<file path="src/rtl/custom_wb_arb_pkg.sv">
// Shared types and the round-robin scan function for the custom-unit writeback arbiter.
package custom_wb_arb_pkg;

  localparam int unsigned DefIdWidth   = 3;
  localparam int unsigned DefDataWidth = 32;
  localparam int unsigned MaxUnits     = 8;

  typedef struct packed {
    logic                    valid;
    logic [DefIdWidth-1:0]   id;
    logic [DefDataWidth-1:0] rd;
  } wb_slot_t;

  // First set request after 'last', wrapping at n-1; returns 'last' when nothing is requested.
  function automatic logic [2:0] rr_next(input logic [2:0] last, input logic [7:0] req,
                                         input int unsigned n);
    logic [2:0]  g;
    logic        found;
    int unsigned idx;
    g     = last;
    found = 1'b0;
    for (int unsigned i = 1; i <= MaxUnits; i++) begin
      idx = (32'(last) + i) % n;
      if (!found && (i <= n) && req[idx[2:0]]) begin
        g     = idx[2:0];
        found = 1'b1;
      end
    end
    return g;
  endfunction

endpackage

</file>
<file path="src/rtl/custom_wb_arbiter_if.sv">
// Unit-side done/ack handshake and downstream writeback slot of the custom-unit arbiter.
interface custom_wb_arbiter_if #(
  parameter int unsigned NUM_UNITS  = 4,
  parameter int unsigned ID_WIDTH   = 3,
  parameter int unsigned DATA_WIDTH = 32
);
  logic [NUM_UNITS-1:0]                 unit_done;
  logic [NUM_UNITS-1:0][ID_WIDTH-1:0]   unit_id;
  logic [NUM_UNITS-1:0][DATA_WIDTH-1:0] unit_rd;
  logic [NUM_UNITS-1:0]                 unit_ack;
  logic                                 out_valid;
  logic [ID_WIDTH-1:0]                  out_id;
  logic [DATA_WIDTH-1:0]                out_rd;
  logic                                 out_ack;

  // Arbiter side.
  modport slave (
    input  unit_done, unit_id, unit_rd, out_ack,
    output unit_ack, out_valid, out_id, out_rd
  );

  // Units plus writeback side.
  modport master (
    output unit_done, unit_id, unit_rd, out_ack,
    input  unit_ack, out_valid, out_id, out_rd
  );
endinterface

</file>
<file path="src/rtl/rr_priority_picker.sv">
// Combinational round-robin picker: first request after last_grant, wrapping; reusable.
module rr_priority_picker
  import custom_wb_arb_pkg::*;
#(
  parameter int unsigned NUM_UNITS = 4,
  parameter int unsigned IDX_WIDTH = $clog2(NUM_UNITS)
) (
  input  logic [NUM_UNITS-1:0] i_req,
  input  logic [IDX_WIDTH-1:0] i_last_grant,
  output logic [NUM_UNITS-1:0] o_grant_onehot,
  output logic [IDX_WIDTH-1:0] o_grant_idx,
  output logic                 o_any_req
);
  logic [7:0] w_req8;
  logic [2:0] w_idx;

  always_comb begin
    w_req8                  = '0;
    w_req8[NUM_UNITS-1:0]   = i_req;
    w_idx                   = rr_next(3'(i_last_grant), w_req8, NUM_UNITS);
    o_grant_idx             = w_idx[IDX_WIDTH-1:0];
    o_any_req               = |i_req;
    o_grant_onehot          = '0;
    if (o_any_req) o_grant_onehot[o_grant_idx] = 1'b1;
  end
endmodule

</file>
<file path="src/rtl/custom_wb_arbiter.sv">
// Round-robin writeback arbiter for custom units into one registered slot.
// Optional conflict counter enabled by CUSTOM_WB_ARB_PERF_EN.
module custom_wb_arbiter
  import custom_wb_arb_pkg::*;
#(
  parameter int unsigned NUM_UNITS  = 4,
  parameter int unsigned ID_WIDTH   = 3,
  parameter int unsigned DATA_WIDTH = 32
) (
  input  logic                clk,
  input  logic                rst,
  custom_wb_arbiter_if.slave  bus
`ifdef CUSTOM_WB_ARB_PERF_EN
  ,
  output logic [31:0]         conflict_count
`endif
);
  localparam int unsigned IdxW = $clog2(NUM_UNITS);

  logic                  r_valid;
  logic [ID_WIDTH-1:0]   r_id;
  logic [DATA_WIDTH-1:0] r_rd;
  logic [IdxW-1:0]       r_last;

  logic [NUM_UNITS-1:0]  w_onehot;
  logic [IdxW-1:0]       w_idx;
  logic                  w_any;
  logic                  w_slot_free;
  logic                  w_grant;

  rr_priority_picker #(
    .NUM_UNITS (NUM_UNITS),
    .IDX_WIDTH (IdxW)
  ) u_picker (
    .i_req          (bus.unit_done),
    .i_last_grant   (r_last),
    .o_grant_onehot (w_onehot),
    .o_grant_idx    (w_idx),
    .o_any_req      (w_any)
  );

  always_comb begin
    w_slot_free  = ~r_valid | bus.out_ack;
    w_grant      = w_slot_free & w_any & ~rst;
    bus.unit_ack = w_grant ? w_onehot : '0;
  end

  assign bus.out_valid = r_valid;
  assign bus.out_id    = r_id;
  assign bus.out_rd    = r_rd;

  // last_grant only moves on a grant, so idle cycles never rotate priority.
  always_ff @(posedge clk or posedge rst) begin
    if (rst) begin
      r_valid <= 1'b0;
      r_id    <= '0;
      r_rd    <= '0;
      r_last  <= IdxW'(NUM_UNITS - 1);
    end else if (w_grant) begin
      r_valid <= 1'b1;
      r_id    <= bus.unit_id[w_idx];
      r_rd    <= bus.unit_rd[w_idx];
      r_last  <= w_idx;
    end else if (bus.out_ack) begin
      r_valid <= 1'b0;
    end
  end

`ifdef CUSTOM_WB_ARB_PERF_EN
  logic [31:0] r_conflict;
  logic        w_conflict;

  // With two or more requesters at most one is acked, so someone always waits.
  assign w_conflict     = $countones(bus.unit_done) >= 2;
  assign conflict_count = r_conflict;

  always_ff @(posedge clk or posedge rst) begin
    if (rst) begin
      r_conflict <= '0;
    end else if (w_conflict && (r_conflict != 32'hFFFF_FFFF)) begin
      r_conflict <= r_conflict + 32'd1;
    end
  end
`endif
endmodule

</file>
<file path="src/flat_wrapper.sv">
// flat-port wrapper written by rule: the top's interface ports become plain ports
module custom_wb_arbiter_flat import custom_wb_arb_pkg::*;
#(
  parameter int unsigned NUM_UNITS  = 4,
  parameter int unsigned ID_WIDTH   = 3,
  parameter int unsigned DATA_WIDTH = 32
)
  (clk, rst, bus_unit_done, bus_unit_id, bus_unit_rd, bus_out_ack, bus_unit_ack, bus_out_valid, bus_out_id, bus_out_rd);
  custom_wb_arbiter_if #(.NUM_UNITS(NUM_UNITS), .ID_WIDTH(ID_WIDTH), .DATA_WIDTH(DATA_WIDTH)) bus_i ();
  input  logic clk;
  input  logic rst;
  input wire logic [$bits(bus_i.unit_done)-1:0] bus_unit_done;
  input wire logic [$bits(bus_i.unit_id)-1:0] bus_unit_id;
  input wire logic [$bits(bus_i.unit_rd)-1:0] bus_unit_rd;
  input wire logic [$bits(bus_i.out_ack)-1:0] bus_out_ack;
  output wire logic [$bits(bus_i.unit_ack)-1:0] bus_unit_ack;
  output wire logic [$bits(bus_i.out_valid)-1:0] bus_out_valid;
  output wire logic [$bits(bus_i.out_id)-1:0] bus_out_id;
  output wire logic [$bits(bus_i.out_rd)-1:0] bus_out_rd;
  assign bus_i.unit_done = bus_unit_done;
  assign bus_i.unit_id = bus_unit_id;
  assign bus_i.unit_rd = bus_unit_rd;
  assign bus_i.out_ack = bus_out_ack;
  assign bus_unit_ack = bus_i.unit_ack;
  assign bus_out_valid = bus_i.out_valid;
  assign bus_out_id = bus_i.out_id;
  assign bus_out_rd = bus_i.out_rd;
  custom_wb_arbiter #(.NUM_UNITS(NUM_UNITS), .ID_WIDTH(ID_WIDTH), .DATA_WIDTH(DATA_WIDTH)) u_core (.clk(clk), .rst(rst), .bus(bus_i));
endmodule
</file>
<file path="config.mk">
export PLATFORM = ihp-sg13g2
export DESIGN_NAME = custom_wb_arbiter_flat
export DESIGN_NICKNAME = d
export VERILOG_FILES = /design/src/rtl/custom_wb_arb_pkg.sv /design/src/rtl/custom_wb_arbiter_if.sv /design/src/rtl/rr_priority_picker.sv /design/src/rtl/custom_wb_arbiter.sv /design/src/flat_wrapper.sv
export SDC_FILE = /design/constraint.sdc
export NUM_CORES = 1
export LEC_CHECK = 0
export BUFFER_PORTS_ARGS = -buffer_cell sg13g2_buf_2
export CAP_MARGIN = 20
export CORE_MARGIN = 20
export CORE_UTILIZATION = 45
export CTS_CLUSTER_DIAMETER = 80
export CTS_CLUSTER_SIZE = 4
export DETAILED_ROUTE_END_ITERATION = 10
export MAX_ROUTING_LAYER = Metal4
export PLACE_DENSITY_LB_ADDON = 0.25
export SYNTH_ARGS = -nofsm -noshare
export SYNTH_HDL_FRONTEND = slang
export SYNTH_HIERARCHICAL = 1
export SYNTH_SLANG_ARGS = --single-unit
</file>
<file path="constraint.sdc">
create_clock -name clk -period 1.5 [get_ports clk]
set_clock_uncertainty 0.1 [all_clocks]
set_input_delay 0.075 -clock clk [delete_from_list [all_inputs] [get_ports clk]]
set_output_delay 0.075 -clock clk [all_outputs]
set_load 0.05 [all_outputs]
</file>
==> impl_summary.md, run 1 <==
Worst setup path
Counting stages on the worst path, the most repeated cell is sg13g2_buf_8. For this design, the slowest cell found on the critical path is sg13g2_mux4_1. On the worst path, the slowest cell contributes a delay of 0.25 ns. Along the worst path, the maximum fanout reaches 8. The element type at the critical path end is a flop. The data arrival time at the worst-slack endpoint is 1.41 ns. By startpoint and endpoint, the worst setup path is classified as flop to flop.

The number of buffers and inverters on the critical path is 3. The critical path's top delay family is multiplexers. Walking the worst path, the cells encountered are inv_1, nand2b_1, a21oi_1, or3_2, buf_8, buf_8, mux4_1, mux2_1. The critical path data required time is 1.51 ns. The kind of start point of the critical path is a flop.

Final layout
The area growth from synthesis to layout is 42.75%. The final design instance area without fill is 0.006501 sq mm. The fraction of layout instances using a drive strength above 1 is 56.25%. The count of inserted antenna diode cells is 0. The final standard cell utilization of the core is 68.57%. The filler cells instantiated in the layout total 447. The net count reported at finish is 531.

Drt
The per-cell routed wire length is 33.51 microns. After detailed routing, the Metal3 layer carries 6194 microns of wire. The count of nets left with antenna violations once routing finished came out at 0. The via density per instance is 5.521. The DRC violation count after routing is 0. Wire segments on Metal4 add up to 112 microns in the final route. Summing over every cut layer, the via total after detailed routing is 2,120. The post-route Metal2 wirelength is 6559 microns.

The total length of routed wires is 12,870 microns. After the first detailed-routing iteration, the DRC count stood at 64. The first-pass detailed-route iteration total is 4.

Run
The number of max-capacitance violations reported is 0.

Logic synthesis
The post-synthesis share of cell area spent on and, or, nand and nor gates is 4.263%. The count of state elements after synthesis is 38. The number of nets handed over by synthesis was 317. The register area share after synthesis is 40.88%. Summing every instance area after synthesis gives 0.004554 sq mm. The proportion of synthesized area in mux cells is 44.06%. The count of different cell masters after synthesis is 25. By area, the combinational part of the netlist is dominated by multiplexers.

The cell count after synthesis came out at 170. The average instance in the mapped netlist occupies 26.79 sq um. The complex-gate fraction of the synthesized area is 3.227%. The total number of yosys warnings is 5. Of the total synthesized cell area, the portion taken by XOR and XNOR cells is 0.3187%.

Floorplan
The number of well taps is 0. The initial core utilization is 48.04%. The die outline area is 0.01977 sq mm. The die width is 140.6 microns. The total number of placement rows is 25. The die span in y is 140.6 microns. The area of the core region is 0.009480 sq mm. In this run the count of I/O pins placed on the die edge is 187.

Clocking
The number of setup buffers added after CTS is 0. TritonCTS built the clock tree. The clock latency of the later-clocked register in the worst-skew pair is 0.23 ns. Counting the buffers created by CTS gives 9. CTS saw 38 sinks.

The deepest clock path buffer count is 2. Clock-pin slew was measured on the worst setup and hold paths at 0.04 ns. The root buffer cell is sg13g2_buf_4.

The count of H-tree levels built during CTS is 3.

Timing
The number of setup violations in the final report is 0. The final count of pins violating max slew is 0. The worst relative slew slack is 90.72%. The number of max-fanout violations in the final report is 0. Counting I/O delays and the setup requirement, the final critical path takes 1.405 ns. Adding up every negative setup slack in the final design gives 0 ns.

The total count of hold-check failures in the final report is 0. The final critical path takes up 93.64% of the cycle. Across all hold checks on the routed design, the worst slack comes to 0.08569 ns.

The maximum clock frequency is 711.9 MHz. For the pin with the worst max-slew slack, the measured transition is 0.2326 ns. Setup repair after global routing left no endpoint under its margin.

Power and ir drop
The power density of the placed cells is 952.5 mW/mm^2. The clock share of power is 7.4%. The combinational share of power is 57.0%. The internal portion of the total power is 4.124 mW. Net switching is 33.39% of the power. The largest voltage drop on the vdd net is 0.007789 V. Summed over all nets, the switching power comes to 2.068 mW. The sequential cell fraction of total power is 35.7%.

The leakage power figure is 239.8 nW.

Placed design
In this run the tool buffered the top-level ports with 186 buffer cells. The estimated wirelength of the detail-placed design is 11,160 microns. The congestion estimate from routability-driven global placement came to 0.8099. The standard cell area after detailed placement is 0.006310 sq mm.

Global route
The number of antenna violations at the first check in global routing is 0. Entering global routing, the biggest net connects 9 pins. The via count of the first global-routing pass is 2,445.

The leftover overflow at the end of global routing is 0. The first-pass GRT wire length is 18,280 microns. In the global route stage, overall resource usage came out at 12.20%.

Worst hold path
The type of the tightest min-delay check is input port to flop.

Status
The flow ran to the end, and the final reports show no timing, DRC or antenna violations.
-- state kept, by name, summed over array words and instances, names as in the netlist --
name and flops:
u_core/bus.out_id 3, u_core/bus.out_rd 32, u_core/r_last 2, u_core/bus.out_valid 1
-- power groups by stage --
| stage | Sequential [mW] | Combinational [mW] | Clock, mW |
|---|---|---|---|
| floorplan | 2.97 | 1.98 | 0 |
| global route | 2.25 | 3.69 | 0.507 |
| finish | 2.21 | 3.53 | 0.458 |
| global placement | 2.22 | 3.49 | 0 |
| CTS | 2.21 | 3.54 | 0.469 |
| detailed placement | 2.23 | 3.53 | 0 |
-- metrics by stage --
step,setup slack [ns],power (mW),std cells
global route,0.001081,6.443,384
finish,0.09536,6.192,384
global placement,0.1223,5.706,371
detailed placement,0.06828,5.753,371
CTS,0.04322,6.219,384
floorplan,0.1853,4.949,170
-- layer usage --
metal / vias to the layer above / global-route usage (%) / share of wire (%)
Metal1: 1155 / - / -
Metal2: 935 / 20.91 / 51
Metal3: 30 / 14.84 / 48
Metal4: 0 / 0 / 0.87
Metal5: - / - / 0
-- worst paths after layout --
kind / start / endpoint / slack (ns) / cells after the start
worst max-delay path: u_core/r_last[0] / u_core/bus.out_rd[13] / 0.1 / 8
worst min-delay path: bus_unit_id[3] / u_core/bus.out_id[0] / 0.09 / 3
worst max register to register: u_core/r_last[0] / u_core/bus.out_rd[13] / 0.1 / 8
worst min register to register: u_core/bus.out_rd[23] / u_core/bus.out_rd[23] / 0.22 / 1
max in group asynchronous: rst / u_core/bus.out_rd[25] / 0.89 / 3
min in group asynchronous: rst / u_core/r_last[1] / 0.11 / 2
-- cell usage after synthesis --
| library cell | count | area, sq um |
|---|---|---|
| sg13g2_nand2b_2 | 1 | 14.52 |
| sg13g2_a221oi_1 | 1 | 14.52 |
| sg13g2_mux2_1 | 36 | 653.2 |
| sg13g2_mux2_2 | 1 | 19.96 |
| sg13g2_o21ai_1 | 7 | 63.50 |
| sg13g2_nor3_1 | 1 | 9.072 |
| sg13g2_nor2b_1 | 1 | 9.072 |
| sg13g2_nand2_1 | 2 | 14.52 |
| sg13g2_nand2b_1 | 4 | 36.29 |
| sg13g2_a21oi_2 | 1 | 14.52 |
| sg13g2_or2_1 | 1 | 9.072 |
| sg13g2_xor2_1 | 1 | 14.52 |
| sg13g2_a21oi_1 | 6 | 54.43 |
| sg13g2_buf_2 | 3 | 27.22 |
| sg13g2_mux4_1 | 35 | 1334 |
| sg13g2_dfrbpq_1 | 38 | 1862 |
| sg13g2_inv_1 | 10 | 54.43 |
| sg13g2_buf_8 | 8 | 188.7 |
| sg13g2_buf_4 | 1 | 14.52 |
| sg13g2_or3_1 | 1 | 12.70 |
| sg13g2_nand3_1 | 1 | 9.072 |
| sg13g2_nor2_1 | 3 | 21.77 |
| sg13g2_and2_1 | 5 | 45.36 |
| sg13g2_buf_16 | 1 | 45.36 |
| sg13g2_nor2b_2 | 1 | 12.70 |
-- final cells by class --
type / instances / area, sq um / area share (%)
inverters: 10 / 54.43 / 0.8373
flip-flops and latches: 38 / 1862 / 28.64
repair buffers: 216 / 2079 / 31.98
clock inverters: 2 / 10.89 / 0.1675
clock buffers: 9 / 130.6 / 2.009
multi-input cells: 109 / 2364 / 36.37
-- logic make-up after synthesis --
group | Yosys count
AOI/OAI and AO/OA | 15
xor gates and xnor gates | 1
buffers and inverters | 23
DFF | 38
muxes | 72
and+or+nand+nor | 21
-- repair_timing --
| action | CTS | global route |
|---|---|---|
| hold buffers | 2 | 0 |
| hold endpoints to repair | 1 | 0 |
| resized for setup | 0 | 5 |
| setup endpoints to repair | 0 | 23 |
-- worst register-to-register path, stage by stage, from the launching register on --
cell and delay (ns):
sg13g2_dfrbpq_1 0.19, sg13g2_inv_1 0.07, sg13g2_nand2b_1 0.13, sg13g2_a21oi_1 0.08, sg13g2_or3_2 0.13, sg13g2_buf_8 0.11
sg13g2_buf_8 0.11, sg13g2_mux4_1 0.25, sg13g2_mux2_1 0.12
-- layout by cell type, fill, tap and decap left out --
master / n
sg13g2_nand2b_1: 4
sg13g2_buf_8: 8
sg13g2_a21oi_1: 6
sg13g2_buf_4: 11
sg13g2_mux2_1: 36
sg13g2_or2_1: 1
sg13g2_buf_2: 192
sg13g2_nand2b_2: 1
sg13g2_and2_1: 5
sg13g2_xor2_1: 1
sg13g2_dlygate4sd3_1: 2
sg13g2_nand3_1: 1
sg13g2_nand2_1: 2
sg13g2_or3_2: 1
sg13g2_mux2_2: 1
sg13g2_nor3_1: 1
sg13g2_dfrbpq_1: 38
sg13g2_nor2_1: 3
sg13g2_a21oi_2: 1
sg13g2_nor2b_2: 1
sg13g2_nor2b_1: 1
sg13g2_a221oi_1: 1
sg13g2_o21ai_1: 7
sg13g2_buf_1: 12
sg13g2_inv_1: 12
sg13g2_mux4_1: 35
Note: power is estimated with default switching activity, not from simulation.
==> inputs of run 2 (changes only) <==
- ABC_AREA: unset -> 1
- CAP_MARGIN: 20 -> unset
- CORE_UTILIZATION: 45 -> 31
==> run 2 against run 1 <==
Compared with the run above: the run now ends with setup timing unresolved; register-to-register slack worse by 0.27 ns; synthesized area is 55% higher; sequential share of layout area is 9.9 points lower; maximum frequency is 16% lower; count of clock-buffer cells in the layout stayed put; global-route usage is 2.2 points lower; core utilization is 24 points lower; first-iteration DRC count grew to 2.7 times the previous value; via count is 97% higher; hold slack better by 0.035 ns; worst setup slack worse by 0.27 ns; die area is 84% higher; critical path type unchanged; largest cell class unchanged.
==> impl_summary.md, run 2 <==
Global route
The layer with the highest usage after global routing is Metal2. The global-route Metal4 utilization came to 0% (unchanged). The largest net degree at the start of global routing is 9 (unchanged). The leftover overflow at the end of global routing is 0 (unchanged). The first-pass GRT wire length was 29,550 microns (+62%).

The global-route track usage on Metal3 is 10.87% (-4.0 points). The all-layer global routing usage is 9.979% (-2.2 points). The number of antenna violations at the first check in global routing is 0 (unchanged). The Metal2 capacity usage during global routing was 18.80% (-2.1 points).

The via count of the first global-routing pass was 4,349 (+78%).

Worst hold path
The type of the tightest min-delay check is input port to flop.

Final layout
The area taken by multi-input logic gates came to 0.004079 sq mm (+73%). The register area is 0.001863 sq mm (about the same). The count of inserted antenna diode cells is 0 (unchanged). The number of flip-flops in the largest register is 32 (unchanged). The layout-stage area growth over the synthesis result is 41.37%.

The most common cell after layout, fill and taps aside is sg13g2_buf_2. The number of fill cells is 1,474 (+230%). The net count reported at finish is 1,027 (+93%). The fraction of layout instances using a drive strength above 1 is 46.02% (-10 points).

In the layout the commonest cells are sg13g2_buf_2, sg13g2_nand2_1, sg13g2_nand2_2, sg13g2_inv_1, sg13g2_buf_1.

Logic synthesis
The post-synthesis cell count is 604 (+260%). The mean instance size in the synthesized netlist is 11.67 sq um (-56%). The cell area after synthesis is 0.007047 sq mm (+55%). The top-area cell type share of the netlist area is 26.42% (-14 points). After synthesis, the cell types taking the most area are sg13g2_dfrbpq_1, sg13g2_nand2_1, sg13g2_nand2_2.

Sorting the synthesized cells by how often they occur yields sg13g2_nand2_1, sg13g2_inv_1, sg13g2_nand2_2. The most used flip-flop cell after synthesis is sg13g2_dfrbpq_1. The register area share after synthesis came to 26.42% (-14 points). The count of different cell masters after synthesis is 20 (-20%).

The count of state elements after synthesis is 38 (unchanged). The largest area contributor in the netlist is sg13g2_dfrbpq_1. Yosys instantiated no cell more often than sg13g2_nand2_1.

The total number of yosys warnings came to 5 (unchanged). The synthesized net count is 751 (+140%).

Clocking
The clock latency of the later-clocked register in the worst-skew pair is 0.17 ns (-0.06 ns). The clock transition at the registers of the reported paths was 0.03 ns (about the same). TritonCTS built the clock tree. The total clock buffers created by CTS was 9 (unchanged). The deepest clock path buffer count is 2 (unchanged). The count of H-tree levels built during CTS came to 3 (unchanged). The CTS sink count is 38 (unchanged). The root buffer cell is sg13g2_buf_8.

Floorplan
The die outline area was 0.03640 sq mm (+84%). The initial core utilization is 31.82% (-16 points). The I/O pin count came to 187 (unchanged). The die span in y was 190.8 microns (+36%). The number of well taps is 0 (unchanged). The die width is 190.8 microns (+36%). The total number of placement rows is 39 (+56%). The area of the core region came to 0.02215 sq mm (+130%).

Timing
The worst hold margin is 0.1211 ns (+0.03540 ns). Setup repair after global routing could not meet its margin everywhere. The total count of hold-check failures in the final report is 0 (unchanged). The maximum clock frequency is 596.8 MHz (-16%).

The final period utilization is 111.7% (+18 points). The minimum clock period is 1.676 ns (+0.2711 ns). The worst-case setup margin in the final layout is -0.1757 ns (-0.2711 ns). The actual slew at the worst max-slew pin was 0.2253 ns (-0.007306 ns). The worst relative slew slack is 91.02% (+0.29 points). The final count of pins violating max slew came to 0 (unchanged). The number of setup violations in the final report is 40 (+40). The number of max-fanout violations in the final report is 0 (unchanged).

Worst setup path
The data arrival time at the worst-slack endpoint came to 1.63 ns (+0.22 ns). STA classifies the critical path endpoint as a flop. The internal reg-to-reg setup slack is -0.18 ns (-0.27 ns).

The biggest fanout along the worst timing path is 8 (unchanged). The critical path data required time is 1.46 ns (-0.05 ns). The worst setup path is launched from a flop. The critical path class is flop to flop.

Placed design
The worst slack at placement is -0.1510 ns (-0.2192 ns). The final weighted congestion in routability-driven placement is 0.7008 (-13%). The estimated wirelength of the detail-placed design came to 16,380 microns (+47%). The number of buffers added on ports is 186 (unchanged).

Status
The checks that failed: setup timing. The flow ran to the end, but the final reports show violations.

Drt
The number of routed nets with antenna violations is 0 (unchanged). The DRC violation count after routing is 0 (unchanged). The first-pass detailed-route iteration total is 4 (unchanged).

The total length of routed wires came to 19,710 microns (+53%). The via count is 4,186 (+97%). The count of routing violations after the opening detailed-route iteration came to 173 (+170%).

The per-cell routed wire length is 22.40 microns (-33%). The via density per instance is 4.757 (-14%).

Run
The number of max-capacitance violations reported is 0 (unchanged).
==> run 2: layout make-up <==
| class | count | share of cell area, % |
|---|---|---|
| Timing Repair Buffer | 297 | 33.45 |
| Multi-Input combinational cell | 456 | 40.94 |
| Sequential cell | 38 | 18.70 |
| Clock inverter | 2 | 0.1093 |
| Clock buffer | 9 | 2.131 |
| Inverter | 78 | 4.662 |
==> run 2: per-stage QoR <==
| stage | TNS [ns] | util [%] | cell area (sq um) | instances |
|---|---|---|---|---|
| 2_1_floorplan | 0 | - | 7053 | 604 |
| 5_1_grt | -10.34 | 44.98 | 9963 | 880 |
| 3_5_place_dp | -4.326 | 40.23 | 8911 | 858 |
| 4_1_cts | -3.667 | 43.47 | 9627 | 876 |
| 6_report | -5.389 | 44.98 | 9963 | 880 |
| 3_3_place_gp | -3.416 | 40.23 | 8911 | 858 |
==> run 2: path summary, 6_finish.rpt <==
check	from	endpoint	cells after the start
setup / recovery	u_core/r_last[0]	u_core/bus.out_id[0]	17
hold / removal	bus_unit_rd[127]	u_core/bus.out_rd[31]	6
setup reg to reg	u_core/r_last[0]	u_core/bus.out_id[0]	17
hold reg to reg	u_core/bus.out_rd[5]	u_core/bus.out_rd[5]	2
max in group asynchronous	rst	u_core/bus.out_rd[21]	4
min in group asynchronous	rst	u_core/bus.out_rd[1]	2
==> run 2: repair_timing <==
item,CTS,global route
setup buffers,6,5
endpoints found under the setup margin,40,41
hold buffers,1,0
endpoints found under the hold margin,1,0
pin swaps,25,36
gates resized for setup,64,70
==> run 2: per-layer routing <==
layer | vias up | part of all wire (%) | wire [microns]
Metal1 | 2350 | - | -
Metal2 | 1766 | 56 | 10980
Metal3 | 70 | 41 | 8161
Metal4 | 0 | 2.8 | 561
Metal5 | - | 0 | 0
==> run 2: worst max-delay path, stage by stage, from the launching register on <==
cell,delay (ns)
sg13g2_dfrbpq_2,0.19
sg13g2_inv_4,0.04
sg13g2_buf_8,0.08
sg13g2_xnor2_1,0.10
sg13g2_nor2_2,0.07
sg13g2_nor2_2,0.11
sg13g2_nand3_1,0.15
sg13g2_inv_1,0.08
sg13g2_nand2_2,0.06
sg13g2_nand2_2,0.05
sg13g2_buf_8,0.09
sg13g2_buf_16,0.08
sg13g2_buf_16,0.07
sg13g2_nor2b_1,0.09
sg13g2_nand2_1,0.07
sg13g2_nand2_1,0.04
sg13g2_nand2_1,0.05
sg13g2_nand2_1,0.03
==> run 2: logic make-up (layout without fill, tap and decap cells) <==
group                     Yosys count  in the layout  synth area share (%)
xor gates and xnor gates            2              2                0.4119
DFF                                38             38                 26.42
AOI/OAI and AO/OA                   6              6                0.7724
and+or+nand+nor                   448            448                 52.29
buffers and inverters             110            386                 20.11
Power of run 2 is left out: the tool's default activity adds up to more than one toggle a clock period on the data nets, which glitch-free logic cannot reach.
==> inputs of run 3 (changes only) <==
- PLACE_DENSITY: unset -> 0.65
- PLACE_DENSITY_LB_ADDON: 0.25 -> unset
==> run 3 against run 2 <==
Compared with the run above: the flow still finishes with violations (setup timing); cell count up 1.4%; routed wire length up 2.2%; register-to-register slack worse by 0.05 ns; critical path type is now flop to output port; maximum frequency down 3.5%; cell area up 11%; count of clock-buffer cells in the layout unchanged; non-clock buffer count up 12; via count up 1.9%.
==> impl_summary.md, run 3 (same netlist as run 2, synthesis figures left out) <==
Drt
The DRC violation count after routing is 0 (unchanged). The via density per instance is 4.781 (+0.52%). The count of routing violations after the opening detailed-route iteration is 144 (-17%). The total length of routed wires is 20,150 microns (+2.2%). The detailed-routed wire length on Metal3 is 8331 microns (+2.1%). The post-route Metal2 wirelength was 11,320 microns (+3.0%). The per-cell routed wire length is 22.59 microns (+0.85%). The highest layer used for signal routing is Metal4. The number of routed nets with antenna violations was 0 (unchanged). The first-pass detailed-route iteration total is 4 (unchanged). The via count was 4,265 (+1.9%). The total length of routed Metal4 wires is 498 microns (-11%).

Worst setup path
The critical path starts at u_core/r_last[0]. The worst setup path is captured at an output port. The critical path in this run is classified as flop to output port. The number of buffers and inverters on the critical path is 5 (-1). The number of stages on the worst setup path came to 13 (-4). The kind of start point of the critical path is a flop. The data arrival time at the worst-slack endpoint is 1.56 ns (-0.07 ns). The signal on the critical path passes through inv_4, buf_8, xor2_1, nor2_2, nor2_2, nand3_1, nand3_1, nand2_2, buf_8, buf_16, nor2_2, nor2b_2, buf_8. The internal reg-to-reg setup slack is -0.23 ns (-0.05 ns). The biggest fanout along the worst timing path was 6 (-2). The worst reg2reg path depth is 17 (unchanged). The cell family contributing the most delay on the critical path is simple AND/OR/NAND/NOR gates. The destination of the critical timing path is bus_unit_ack[0]. The critical path data required time is 1.32 ns (-0.14 ns). The startpoint of the lowest-slack register-to-register path is u_core/r_last[0].

For this design, the slowest cell found on the critical path is sg13g2_dfrbpq_2. The worst flop-to-flop path endpoint is u_core/bus.out_rd[8]. The delay of the slowest critical-path stage is 0.18 ns (about the same).

Final layout
The number of flip-flops in the largest register is 32 (unchanged). Leaving out fill and tap cells, the most frequent cells in the layout are sg13g2_buf_2, sg13g2_nand2_2, sg13g2_nand2_1, sg13g2_inv_1, sg13g2_buf_1. The fraction of layout instances using a drive strength above 1 came to 51.91% (+5.9 points).

The library cell used most frequently in the layout, excluding fill and tap cells, is sg13g2_buf_2. The final design instance area without fill was 0.01107 sq mm (+11%). The count of inserted antenna diode cells is 0 (unchanged). The layout-stage area growth over the synthesis result is 57.11%. The net count reported at finish is 1,039 (+1.2%).

Clocking
The CTS tree is done. The count of H-tree levels built during CTS is 3 (unchanged). The CTS sink count is 38 (unchanged).

The deepest clock path buffer count was 2 (unchanged). The clock latency of the later-clocked register in the worst-skew pair is 0.17 ns (about the same). The total clock buffers created by CTS is 9 (unchanged). CTS placed an instance of sg13g2_buf_8 at the clock tree root. The clock transition at the registers of the reported paths is 0.03 ns (about the same).

Timing
The actual slew at the worst max-slew pin was 0.2330 ns (+0.007699 ns). The worst relative slew slack is 90.71% (-0.31 points). The total count of hold-check failures in the final report came to 0 (unchanged). The number of setup violations in the final report is 40 (unchanged). The final setup TNS is -7.430 ns (-2.041 ns). The final period utilization is 115.8% (+4.1 points). The number of max-fanout violations in the final report is 0 (unchanged).

The worst-case setup margin in the final layout came to -0.2369 ns (-0.06121 ns). The minimum clock period is 1.737 ns (+0.06121 ns). The worst hold margin is 0.1128 ns (-0.008339 ns). The maximum clock frequency is 575.7 MHz (-3.5%).

Setup repair after global routing could not meet its margin everywhere. The final count of pins violating max slew came to 0 (unchanged).

Floorplan
The total number of placement rows came to 39 (unchanged). The initial core utilization is 31.82% (unchanged). The area of the core region is 0.02215 sq mm (unchanged). The die width came to 190.8 microns (unchanged). The I/O pin count is 187 (unchanged). The number of well taps came to 0 (unchanged). The die span in y is 190.8 microns (unchanged). The die outline area is 0.03640 sq mm (unchanged).

Global route
The number of antenna violations at the first check in global routing is 0 (unchanged). The via count of the first global-routing pass came to 4,333 (-0.37%). The largest net degree at the start of global routing is 9 (unchanged). The first-pass GRT wire length came to 29,190 microns (-1.2%). The leftover overflow at the end of global routing was 0 (unchanged).

The all-layer global routing usage is 9.837% (-0.14 points).

Worst hold path
The tightest min-delay check is of the input port to flop type.

Status
The final reports fail on setup timing. The flow ran to the end, but the final reports show violations.

Run
The number of max-capacitance violations reported was 0 (unchanged).

Placed design
The final weighted congestion in routability-driven placement came to 0.7102 (+1.3%). The estimated wirelength of the detail-placed design is 15,980 microns (-2.4%). The number of buffers added on ports is 186 (unchanged).

The standard cell area after detailed placement is 0.008932 sq mm (+0.24%).
run 3: cell count changes in the layout (fill, tap and decap cells not counted), moves of 2 or more:
cell	before	now
sg13g2_inv_2	3	1
sg13g2_buf_2	202	192
sg13g2_nor2_1	42	32
sg13g2_inv_1	72	74
sg13g2_nand2_2	109	146
sg13g2_nand2_1	170	133
sg13g2_buf_16	10	30
sg13g2_inv_16	0	2
sg13g2_buf_8	33	37
sg13g2_inv_4	4	2
sg13g2_buf_1	56	53
sg13g2_nor2_2	12	22
run 3: per-stage QoR:
step / setup WS [ns] / utilization [%] / cells
after CTS: -0.1879 / 44.79 / 883
after detailed placement: -0.1770 / 40.33 / 857
after floorplan: 0.003117 / - / 604
final: -0.2369 / 49.99 / 892
after global routing: -0.3630 / 49.99 / 892
after global placement: -0.1447 / 40.33 / 857
run 3: how the worst min path moves through the flow:
stage,cells after the start,from,endpoint,slack (ns)
global placement,2,u_core/bus.out_rd[27],u_core/bus.out_rd[27],0.18
detailed placement,2,u_core/bus.out_rd[19],u_core/bus.out_rd[19],0.18
floorplan,2,bus_out_ack,u_core/bus.out_valid,0.10
global route,7,bus_unit_rd[60],u_core/bus.out_rd[28],0.12
finish,7,bus_unit_rd[60],u_core/bus.out_rd[28],0.11
CTS,7,bus_unit_rd[37],u_core/bus.out_rd[5],0.11
run 3: timing repair:
item                       in CTS  in global routing
resized for setup              84                153
cloned                          0                  0
setup buffers                  16                 12
pin swaps                      31                 52
hold buffers                    1                  0
hold endpoints to repair        1                  0
setup endpoints to repair      40                 41
run 3: metal layers:
layer	vias to the layer above	track usage [%]
Metal4	0	0
Metal1	2376	-
Metal3	72	11.19
Metal5	-	-
Metal2	1817	17.92
run 3: tightest hold or removal path: stages:
cell and delay [ns]:
sg13g2_buf_2 0.06, sg13g2_nand2_2 0.03, sg13g2_nand2_2 0.04, sg13g2_nand2_2 0.03, sg13g2_nand2_2 0.04, sg13g2_nand2_2 0.03, sg13g2_nand2_2 0.03
run 3: final cells by class:
class	count	area, sq um
multi-input combinational	456	4240
sequential	38	1863
timing repair buffer	309	4237
clock buffer	9	212.3
inverter	78	508.0
clock inverter	2	10.89
fill	1336	11080
Power of run 3 is left out for the same reason.
